**config.mk**
```make
export PLATFORM = asap7
export DESIGN_NAME = proc_mem_ctrl
export DESIGN_NICKNAME = d
export VERILOG_FILES = /design/src/rtl/proc_mem_ctrl_pkg.sv /design/src/rtl/proc_mem_ctrl_cnt.sv /design/src/rtl/proc_mem_ctrl.sv
export SDC_FILE = /design/constraint.sdc
export NUM_CORES = 1
export LEC_CHECK = 0
export BUFFER_PORTS_ARGS = -buffer_cell BUFx4_ASAP7_75t_R
export CAP_MARGIN = 20
export CORE_MARGIN = 2.5
export CORE_UTILIZATION = 48
export CORNER = TC
export CTS_CLUSTER_DIAMETER = 25
export CTS_CLUSTER_SIZE = 28
export DETAILED_ROUTE_END_ITERATION = 8
export PLACE_DENSITY = 0.82
export SYNTH_ARGS = -nofsm -noshare
export SYNTH_HDL_FRONTEND = slang
export SYNTH_SLANG_ARGS = --single-unit
export TNS_END_PERCENT = 50
```
**constraint.sdc**
```tcl
# times in ps, capacitances in fF
create_clock -name clk -period 290 [get_ports clk]
set_input_delay 14.5 -clock clk [delete_from_list [all_inputs] [get_ports clk]]
set_output_delay 14.5 -clock clk [all_outputs]
set_load 10 [all_outputs]
```
**src/rtl/proc_mem_ctrl_pkg.sv**
```systemverilog
`default_nettype none
// ============================================================================
//  Module      : proc_mem_ctrl_pkg
//  Description : Shared opcode constants and the controller state encoding.
//                Imported by the controller RTL and by its testbench.
//                The CP_* states exist only when PROC_MEM_CTRL_COPY_EN is
//                defined.
//  Revision    : 1.0  initial release
// ============================================================================
package proc_mem_ctrl_pkg;

    // Request opcodes
    localparam logic [1:0] c_op_read  = 2'b00;
    localparam logic [1:0] c_op_write = 2'b01;
    localparam logic [1:0] c_op_copy  = 2'b10;
    localparam logic [1:0] c_op_rsvd  = 2'b11;

    // Controller states, explicitly encoded
    typedef enum logic [3:0] {
        IDLE     = 4'd0,
        RD_ISSUE = 4'd1,
        RD_WAIT  = 4'd2,
        RD_CAP   = 4'd3,
        WR_ISSUE = 4'd4,
`ifdef PROC_MEM_CTRL_COPY_EN
        CP_RD    = 4'd5,
        CP_WAIT  = 4'd6,
        CP_WR    = 4'd7,
`endif
        DONE     = 4'd8
    } state_t;

endpackage
`default_nettype wire

```
**src/rtl/proc_mem_ctrl_cnt.sv**
```systemverilog
`default_nettype none
// ============================================================================
//  Module      : proc_mem_ctrl_cnt
//  Description : Copy bookkeeping: loadable word down-counter with zero flag
//                plus source/destination address incrementers. All
//                arithmetic wraps modulo 2^ADR_BITS.
//  Ports       : clk, rst_n          clock, async active-low reset
//                load               load len/src/dst (has priority)
//                step               count down one word, advance addresses
//                len_in/src_in/dst_in  values loaded on load
//                zero               remaining count is zero
//                src/dst            current source/destination address
//  Revision    : 1.0  initial release
// ============================================================================
module proc_mem_ctrl_cnt #(
    parameter int ADR_BITS = 16
) (
    input  logic                clk,
    input  logic                rst_n,
    input  logic                load,
    input  logic                step,
    input  logic [ADR_BITS-1:0] len_in,
    input  logic [ADR_BITS-1:0] src_in,
    input  logic [ADR_BITS-1:0] dst_in,
    output logic                zero,
    output logic [ADR_BITS-1:0] src,
    output logic [ADR_BITS-1:0] dst
);

    logic [ADR_BITS-1:0] r_cnt;
    logic [ADR_BITS-1:0] r_src;
    logic [ADR_BITS-1:0] r_dst;

    always_ff @(posedge clk or negedge rst_n) begin
        if (!rst_n) begin
            r_cnt <= '0;
            r_src <= '0;
            r_dst <= '0;
        end else if (load) begin
            r_cnt <= len_in;
            r_src <= src_in;
            r_dst <= dst_in;
        end else if (step) begin
            r_cnt <= r_cnt - 1'b1;
            r_src <= r_src + 1'b1;
            r_dst <= r_dst + 1'b1;
        end
    end

    assign zero = (r_cnt == '0);
    assign src  = r_src;
    assign dst  = r_dst;

endmodule
`default_nettype wire

```
**src/rtl/proc_mem_ctrl.sv**
```systemverilog
`default_nettype none
// ============================================================================
//  Module      : proc_mem_ctrl
//  Description : Single-request memory controller for a clocked RAM with a
//                1-cycle registered read. Executes READ, WRITE and (when
//                PROC_MEM_CTRL_COPY_EN is defined) word-by-word COPY; any
//                other opcode completes with rsp_err=1 and no RAM access.
//  Ports       : clk, rst_n                       clock, async active-low reset
//                req_valid/req_ready              request handshake
//                req_op/adr/dst/len/wdata         request fields
//                rsp_valid/rsp_rdata/rsp_err      one-cycle completion
//                busy                             controller not idle
//                mem_en/write/adr/wdata/rdata     RAM port (outputs registered)
//  Config      : PROC_MEM_CTRL_COPY_EN  compiles the COPY opcode in
//  Revision    : 1.0  initial release
// ============================================================================
module proc_mem_ctrl
    import proc_mem_ctrl_pkg::*;
#(
    parameter int WIDTH    = 16,
    parameter int ADR_BITS = 16
) (
    input  logic                clk,
    input  logic                rst_n,
    input  logic                req_valid,
    output logic                req_ready,
    input  logic [1:0]          req_op,
    input  logic [ADR_BITS-1:0] req_adr,
    input  logic [ADR_BITS-1:0] req_dst,
    input  logic [ADR_BITS-1:0] req_len,
    input  logic [WIDTH-1:0]    req_wdata,
    output logic                rsp_valid,
    output logic [WIDTH-1:0]    rsp_rdata,
    output logic                rsp_err,
    output logic                busy,
    output logic                mem_en,
    output logic                mem_write,
    output logic [ADR_BITS-1:0] mem_adr,
    output logic [WIDTH-1:0]    mem_wdata,
    input  logic [WIDTH-1:0]    mem_rdata
);

    state_t              r_state;
    state_t              w_state_nxt;

    logic                r_mem_en;
    logic                r_mem_write;
    logic [ADR_BITS-1:0] r_mem_adr;
    logic [WIDTH-1:0]    r_mem_wdata;
    logic [WIDTH-1:0]    r_rdata;
    logic                r_err;

    logic                w_mem_en_nxt;
    logic                w_mem_write_nxt;
    logic [ADR_BITS-1:0] w_mem_adr_nxt;
    logic [WIDTH-1:0]    w_mem_wdata_nxt;
    logic [WIDTH-1:0]    w_rdata_nxt;
    logic                w_err_nxt;

`ifdef PROC_MEM_CTRL_COPY_EN
    logic                w_cnt_load;
    logic                w_cnt_step;
    logic                w_cnt_zero;
    logic [ADR_BITS-1:0] w_cp_src;
    logic [ADR_BITS-1:0] w_cp_dst;

    proc_mem_ctrl_cnt #(
        .ADR_BITS (ADR_BITS)
    ) u_cnt (
        .clk    (clk),
        .rst_n  (rst_n),
        .load   (w_cnt_load),
        .step   (w_cnt_step),
        .len_in (req_len),
        .src_in (req_adr),
        .dst_in (req_dst),
        .zero   (w_cnt_zero),
        .src    (w_cp_src),
        .dst    (w_cp_dst)
    );
`else
    // Copy fields have no function in this build.
    logic w_unused_copy_ports;
    assign w_unused_copy_ports = ^{req_dst, req_len};
`endif

    // ------------------------------------------------------------------------
    // State and RAM-side registers. Every bus value is decided one cycle
    // ahead by the next-state logic, so the RAM only ever sees flops.
    // ------------------------------------------------------------------------
    always_ff @(posedge clk or negedge rst_n) begin
        if (!rst_n) begin
            r_state     <= IDLE;
            r_mem_en    <= 1'b0;
            r_mem_write <= 1'b0;
            r_mem_adr   <= '0;
            r_mem_wdata <= '0;
            r_rdata     <= '0;
            r_err       <= 1'b0;
        end else begin
            r_state     <= w_state_nxt;
            r_mem_en    <= w_mem_en_nxt;
            r_mem_write <= w_mem_write_nxt;
            r_mem_adr   <= w_mem_adr_nxt;
            r_mem_wdata <= w_mem_wdata_nxt;
            r_rdata     <= w_rdata_nxt;
            r_err       <= w_err_nxt;
        end
    end

    // ------------------------------------------------------------------------
    // Next-state and next-register logic.
    // READ    : IDLE -> RD_ISSUE (bus read) -> RD_CAP (data captured) -> DONE
    // WRITE   : IDLE -> WR_ISSUE (bus write) -> DONE
    // reserved: IDLE -> RD_WAIT (no access) -> DONE
    // COPY    : IDLE -> CP_WR, then per word CP_RD -> CP_WAIT -> CP_WR.
    //           CP_WR decides whether another word remains; its first visit
    //           carries no write, which also gives len=0 its T+2 completion.
    // ------------------------------------------------------------------------
    always_comb begin
        w_state_nxt     = r_state;
        w_mem_en_nxt    = 1'b0;
        w_mem_write_nxt = 1'b0;
        w_mem_adr_nxt   = r_mem_adr;
        w_mem_wdata_nxt = r_mem_wdata;
        w_rdata_nxt     = r_rdata;
        w_err_nxt       = r_err;
`ifdef PROC_MEM_CTRL_COPY_EN
        w_cnt_load      = 1'b0;
        w_cnt_step      = 1'b0;
`endif
        unique case (r_state)
            IDLE: begin
                if (req_valid) begin
                    w_err_nxt = 1'b0;
                    case (req_op)
                        c_op_read: begin
                            w_mem_en_nxt  = 1'b1;
                            w_mem_adr_nxt = req_adr;
                            w_state_nxt   = RD_ISSUE;
                        end
                        c_op_write: begin
                            w_mem_en_nxt    = 1'b1;
                            w_mem_write_nxt = 1'b1;
                            w_mem_adr_nxt   = req_adr;
                            w_mem_wdata_nxt = req_wdata;
                            w_state_nxt     = WR_ISSUE;
                        end
`ifdef PROC_MEM_CTRL_COPY_EN
                        c_op_copy: begin
                            w_cnt_load  = 1'b1;
                            w_state_nxt = CP_WR;
                        end
`endif
                        default: begin
                            w_err_nxt   = 1'b1;
                            w_state_nxt = RD_WAIT;
                        end
                    endcase
                end
            end
            RD_ISSUE: w_state_nxt = RD_CAP;
            RD_CAP: begin
                // RAM output is valid the cycle after the read was on the bus.
                w_rdata_nxt = mem_rdata;
                w_state_nxt = DONE;
            end
            RD_WAIT:  w_state_nxt = DONE;
            WR_ISSUE: w_state_nxt = DONE;
`ifdef PROC_MEM_CTRL_COPY_EN
            CP_WR: begin
                if (w_cnt_zero) begin
                    w_state_nxt = DONE;
                end else begin
                    w_mem_en_nxt  = 1'b1;
                    w_mem_adr_nxt = w_cp_src;
                    w_state_nxt   = CP_RD;
                end
            end
            CP_RD: w_state_nxt = CP_WAIT;
            CP_WAIT: begin
                w_mem_en_nxt    = 1'b1;
                w_mem_write_nxt = 1'b1;
                w_mem_adr_nxt   = w_cp_dst;
                w_mem_wdata_nxt = mem_rdata;
                w_cnt_step      = 1'b1;
                w_state_nxt     = CP_WR;
            end
`endif
            DONE:    w_state_nxt = IDLE;
            default: w_state_nxt = IDLE;
        endcase
    end

    assign req_ready = (r_state == IDLE);
    assign busy      = (r_state != IDLE);
    assign rsp_valid = (r_state == DONE);
    assign rsp_err   = (r_state == DONE) && r_err;
    assign rsp_rdata = r_rdata;
    assign mem_en    = r_mem_en;
    assign mem_write = r_mem_write;
    assign mem_adr   = r_mem_adr;
    assign mem_wdata = r_mem_wdata;

endmodule
`default_nettype wire

```
==> results.cfg, run 1 <==
[outcome]
status = finished clean

[detailed_routing]
drc = 0
m2Wirelength_um = 313
dr_wl_m4_um = 163
ant_nets = 0
drt-pass1-iter-count = 3
wl_per_cell_um = 2.034
routed_wl_um = 1003
vias_per_cell = 6.168
drt_iter0_drc = 119
via_count = 3041
routed-wl-m3_um = 452

[logic_synthesis]
synth_comb_area_leader = simple AND/OR/NAND/NOR gates
yosysWarnings = 1
synth_fa_ha_area_share_pct = 0
yosys.area_share.xor_xnor_pct = 0
avgSynthCellArea_um2 = 0.1481
ys_seq_area_share_pct = 56.30
netlist_instances = 250
yosysUniqueCellTypes = 21
netlist_area_um2 = 37.03
synth.ff_latch_count = 55
synth_compound_area_share_pct = 13.98
yosys.area_share.simple_pct = 17.36

[sta]
setup_slack_ps = 13.93
slew_viol_final = 0
worst_pin_slew_ps = 249.0
period_share_pct = 95.20
setup_violations = 0
clock_skew_ps = 5.879
period_needed_ps = 276.1
rsz0062_at_grt = false
hold_viol = 0
slew_headroom_pct = 22.20
fmax_mhz = 3622
final.setup.tns_ps = 0

[grt]
grt_max_degree = 56
grt-ovfl-total = 0
grt_pass1_wl_um = 1554
grt_pass1_vias = 2838
grtUsageTotal_pct = 6.380

[hold_path]
hold_depth = 4
hp-class = input port to register

[cells_and_area]
final_common_cell = BUFx4
area.sequential_um2 = 20.85
diodes = 0
syn_to_final_growth_pct = 44.10
multi_input_area_um2 = 11.66
final_cell_mix = BUFx4, INVx1, DFFASRHQNx1, TIEHIx1, OA21x2
final_layout_size_suffix_gt1_share_pct = 44.08
num-fill-cells = 386
final_nets = 517

[cts]
numCtsBuffers = 5
clkSinkCount = 55
cts_root_buf = BUFx2
clkTransAtPathRegs_ps = 44
insertion_delay_ps = 57
cts_tree = done
cts_max_level = 2
clock_path_buffers = 2

[placement]
dpl_worst_slack_ps = 34.56
finalWeightedCongestion = 0.5528
io_buffers = 106
hpwl_um = 796

[floorplanning]
top_level_ports = 139
floorplan.initialDensity_pct = 50.89
core_um2 = 72.77
chipHeight_um = 13.78
die_w_um = 13.78
std_cell_rows = 31
dieArea_um2 = 190.0

[setup_path]
required_ps = 276
start_kind = register
rr_worst_depth = 5
arrival_ps = 262
endpoint_kind = output pin
path_max_fanout = 19
path_class = register to output pin

[pwr]
p_leak_nw = 38.26
peakVddDrop_mv = 7.295
powerDensity_nw_per_um2 = 27940

[run]
maxCapViolations = 0
==> synth_stat cells <==
library cell	instances	share of area, %
AND2x2	1	0.24
AND3x1	16	3.8
AND4x1	2	0.55
AND4x2	3	0.94
AND5x2	1	0.79
AO21x1	17	4.0
AO32x1	1	0.31
BUFx12f	1	0.71
BUFx2	15	3.0
BUFx6f	3	1.2
DFFASRHQNx1	55	56
INVx1	59	7.0
INVx2	1	0.16
INVx5	1	0.28
NAND2x1	3	0.71
NAND2x2	1	0.39
NOR2x1	1	0.24
OA21x2	35	9.6
OR4x1	17	4.7
OR5x1	16	5.0
TIEHIx1	1	0.12
==> sequential cells by signal, indices dropped and copies added, names as in the netlist <==
signal,cells
mem_adr,16
mem_wdata,16
rsp_rdata,16
r_state,4
mem_en,1
mem_write,1
r_err,1
==> where the power goes <==
part / switching, mW / internal (mW) / total (mW)
Sequential: 0.0404 / 0.376 / 0.416
Clock: 0.0618 / 0.0212 / 0.0830
Combinational: 0.644 / 0.348 / 0.991
Total: 0.746 / 0.745 / 1.49
==> cell type report <==
class	count	share of cell area, %
flip-flops and latches	55	39.07
repair buffers	140	25.22
multi-input cells	114	21.86
well taps	62	3.388
clock buffers	6	0.8197
tie cells	55	4.508
inverters	61	5.137
==> timing repair <==
item	CTS	global route
resized for setup	1	0
hold buffers	23	0
endpoints found under the hold margin	74	0
setup endpoints to repair	1	2
setup buffers	2	1
==> through the flow <==
step | std cells | total power, mW | utilization [%] | cell area (um2) | hold slack (ps)
2_1_floorplan | 304 | 1.148 | - | 39.40 | -6.663
5_1_grt | 493 | 1.539 | 73.33 | 53.36 | 1.511
3_5_place_dp | 461 | 1.407 | 69.99 | 50.93 | 45.09
6_report | 493 | 1.491 | 73.33 | 53.36 | 5.997
4_1_cts | 492 | 1.498 | 73.21 | 53.28 | 4.469
3_3_place_gp | 461 | 1.399 | 69.99 | 50.93 | 44.27
==> per-layer routing <==
layer / vias up / share of wire, % / track usage [%]
M7: - / 0 / 0
M6: 0 / 0 / 0
M5: 2 / 7.3 / 2.905
M4: 69 / 16 / 4.967
M3: 234 / 45 / 11.89
M2: 1595 / 31 / 11.77
M1: 1141 / - / -
==> critical path: stages, from the launching register on <==
cell and delay [ps]:
DFFASRHQNx1 83, BUFx3 43, AND4x2 41, BUFx4 35
==> final timing paths <==
check / to / slack (ps) / start
setup / recovery: rsp_valid / 14 / r_state[1]$_DFFE_PN0P_
hold / removal: mem_adr[8]$_DFFE_PN0P_ / 6 / req_adr[8]
setup reg to reg: mem_wdata[5]$_DFFE_PN0P_ / 20 / r_state[1]$_DFFE_PN0P_
hold reg to reg: mem_adr[8]$_DFFE_PN0P_ / 67 / mem_adr[8]$_DFFE_PN0P_
max in group asynchronous: r_state[3]$_DFFE_PN0P_ / 202 / rst_n
min in group asynchronous: rsp_rdata[13]$_DFFE_PN0P_ / 25 / rst_n
==> cells by family after synthesis <==
logic type             count (synthesis)
AOI/OAI and AO/OA                     53
buffers and inverters                 80
DFF                                   55
other                                  1
and+or+nand+nor                       61
Power figures use the tool's default switching activity.
==> run 2, diff against run 1 <==
--- a/config.mk
+++ b/config.mk
@@ -5,7 +5,7 @@
 export SDC_FILE = /design/constraint.sdc
 export NUM_CORES = 1
 export LEC_CHECK = 0
-export BUFFER_PORTS_ARGS = -buffer_cell BUFx4_ASAP7_75t_R
+export ABC_AREA = 1
 export CAP_MARGIN = 20
 export CORE_MARGIN = 2.5
 export CORE_UTILIZATION = 48
@@ -13,7 +13,8 @@
 export CTS_CLUSTER_DIAMETER = 25
 export CTS_CLUSTER_SIZE = 28
 export DETAILED_ROUTE_END_ITERATION = 8
-export PLACE_DENSITY = 0.82
+export DONT_BUFFER_PORTS = 1
+export PLACE_DENSITY = 0.65
 export SYNTH_ARGS = -nofsm -noshare
 export SYNTH_HDL_FRONTEND = slang
 export SYNTH_SLANG_ARGS = --single-unit
==> constraint.sdc (replaced) <==
# times in ps, capacitances in fF
create_clock -name clk -period 290 [get_ports clk]
set_input_delay 14.5 -clock clk [delete_from_list [all_inputs] [get_ports clk]]
set_output_delay 14.5 -clock clk [all_outputs]
set_load 1 [all_outputs]
==> run 2 against run 1 <==
  * Clock power rose by 28%
  * Non-clock buffer count rose by 24
  * Final cell count rose by 14%
  * Critical path depth rose by 4
  * Combinational power fell by 40%
  * Critical endpoint is now mem_adr[9]$_DFFE_PN0P_
  * Largest cell class unchanged
==> results.cfg, run 2 <==
[placement]
hpwl_um = 734.1
dpl_worst_slack_ps = 11.41
io_buffers = 0
finalWeightedCongestion = 0.5218

[detailed_routing]
m2Wirelength_um = 309
drt-pass1-iter-count = 3
ant_nets = 0
drt_iter0_drc = 119
dr_wl_m4_um = 150
via_count = 3229
drc = 0
vias_per_cell = 5.766
wl_per_cell_um = 1.873
routed-wl-m3_um = 506
routed_wl_um = 1049

[sta]
fmax_mhz = 3594
slew_headroom_pct = 18.72
hold_ws_ps = 1.706
setup_slack_ps = 11.75
hold_viol = 0
rsz0062_at_grt = false
period_needed_ps = 278.3
clock_skew_ps = 7.665
worst_pin_slew_ps = 260.1
final.setup.tns_ps = 0
setup_violations = 0
period_share_pct = 95.95
slew_viol_final = 0

[cts]
cts_root_buf = BUFx2
insertion_delay_ps = 58
clkSinkCount = 55
clock_path_buffers = 2
cts_tree = done
numCtsBuffers = 5
cts_max_level = 2
ctsResizeCount = 0
clkTransAtPathRegs_ps = 48

[floorplanning]
core_um2 = 90.83
dieArea_um2 = 215.0
die_w_um = 14.66
std_cell_rows = 35
floorplan.initialDensity_pct = 49.36
top_level_ports = 139
chipHeight_um = 14.66

[cells_and_area]
diodes = 0
final_layout_size_suffix_gt1_share_pct = 41.22
final_nets = 574
final_common_cell = BUFx2
final_cell_mix = BUFx2, INVx1, DFFASRHQNx1, TIEHIx1, OAI21x1
syn_to_final_growth_pct = 35.25

[logic_synthesis]
synth_flop_cell = DFFASRHQNx1
async_reset_ff_share_pct = 100.0
netlist_instances = 278
synth.ff_latch_count = 55
ys_seq_area_share_pct = 46.50
yosysUniqueCellTypes = 22
synthTopCellsByCount = DFFASRHQNx1, INVx1, OAI21x1, NAND3x1, NAND2x2
synth_top_area_share_pct = 46.50
netlist_area_um2 = 44.83
ys_top_cells_by_area = DFFASRHQNx1, NAND3x1, OAI21x1
yosysWarnings = 1
avgSynthCellArea_um2 = 0.1613
yosysTopAreaCell = DFFASRHQNx1

[hold_path]
hold_start = req_op[1]
hp-class = input port to register

[grt]
grt_max_degree = 56
grt-ovfl-total = 0
grt_pass1_wl_um = 1564
grt_pass1_vias = 3004
grtUsageTotal_pct = 5.717

[pwr]
pwr-share-seq_pct = 37.3
design_power_total_mw = 1.114
intPower_mw = 0.6309
power_frac_comb_pct = 53.2
powerDensity_nw_per_um2 = 18370
peakVddDrop_mv = 5.493
p_sw_mw = 0.4827
p_leak_nw = 40.04
clkPwrFrac_pct = 9.5
swShare_pct = 43.34

[setup_path]
required_ps = 335
endpoint_kind = register
crit_start = r_state[3]$_DFFE_PN0P_
max_stage_delay_ps = 79
r2r-start = r_state[3]$_DFFE_PN0P_
start_kind = register
path_class = register to register
path_max_fanout = 18
arrival_ps = 323
crit_top_cell = NAND2x2
path_cells = NAND2x2 > NOR2x2 > NAND2x2 > BUFx6f > OAI21x1 > NAND2x2 > BUFx2
slowest_stage = DFFASRHQNx1

[outcome]
status = finished clean

[run]
maxCapViolations = 0
[run 2: changes by cell type after synthesis, sizes merged, moves of 2 or more]
cell / change
AND2: +2
AND3: -16
AND4: -4
AO21: -17
BUF: -5
INV: -4
NAND2: +35
NAND3: +48
NOR2: +4
NOR3: +2
OA21: -35
OAI21: +50
OR4: -17
OR5: -16
[run 2: power by group through the flow]
stage	combinational [mW]	sequential, mW	clock [mW]
CTS	0.560	0.416	0.109
floorplan	0.432	0.418	0
finish	0.592	0.416	0.106
detailed placement	0.476	0.425	0
global route	0.633	0.422	0.112
global placement	0.470	0.423	0
[run 2: final timing paths]
kind,to,slack (ps),cells past startpoint
max in group asynchronous,r_state[0]$_DFFE_PN0P_,221,2
setup reg to reg,mem_adr[9]$_DFFE_PN0P_,12,7
hold reg to reg,r_err$_DFFE_PN0P_,55,1
hold / removal,mem_wdata[0]$_DFFE_PN0P_,2,4
min in group asynchronous,mem_adr[13]$_DFFE_PN0P_,4,2
setup / recovery,mem_adr[9]$_DFFE_PN0P_,12,7
[run 2: logic make-up after synthesis]
group / count (synthesis) / share of synthesized area (%)
simple gates: 99 / 30.89
other cells: 1 / 0.09756
flops: 55 / 46.50
buf+inv: 71 / 8.911
compound gates: 52 / 13.59
[run 2: through the flow]
step | instance area, um2 | util (%) | instances
2_1_floorplan | 47.20 | - | 332
3_3_place_gp | 48.52 | 53.42 | 396
3_5_place_dp | 48.52 | 53.42 | 396
4_1_cts | 56.60 | 62.31 | 505
5_1_grt | 60.64 | 66.76 | 560
6_report | 60.64 | 66.76 | 560
[run 2: cell type report]
class / instances / area (um2)
Fill cell: 467 / 30.20
Timing Repair Buffer: 164 / 12.16
Inverter: 57 / 2.522
Multi-Input combinational cell: 151 / 19.95
Sequential cell: 55 / 20.85
Tie cell: 55 / 2.406
Tap cell: 70 / 2.041
Clock buffer: 8 / 0.7144
[run 2: what timing repair did]
item | in CTS | in global routing
setup buffers | 0 | 2
hold buffers | 101 | 53
hold endpoints to repair | 107 | 33
setup endpoints to repair | 0 | 14
[run 2: routing by layer]
layer	GRT usage (%)	part of all wire, %
M7	0	0
M6	0	0
M3	11.25	48
M4	3.416	14
M2	10.63	29
M5	2.840	7.8
[run 2: worst max-delay path, delay by kind of cell (launching register included)]
family / cells / cell delay (ps)
AND/OR/NAND/NOR: 4 / 109
flip-flops: 1 / 79
buffers and inverters: 2 / 48
AO/OA/AOI/OAI: 1 / 20
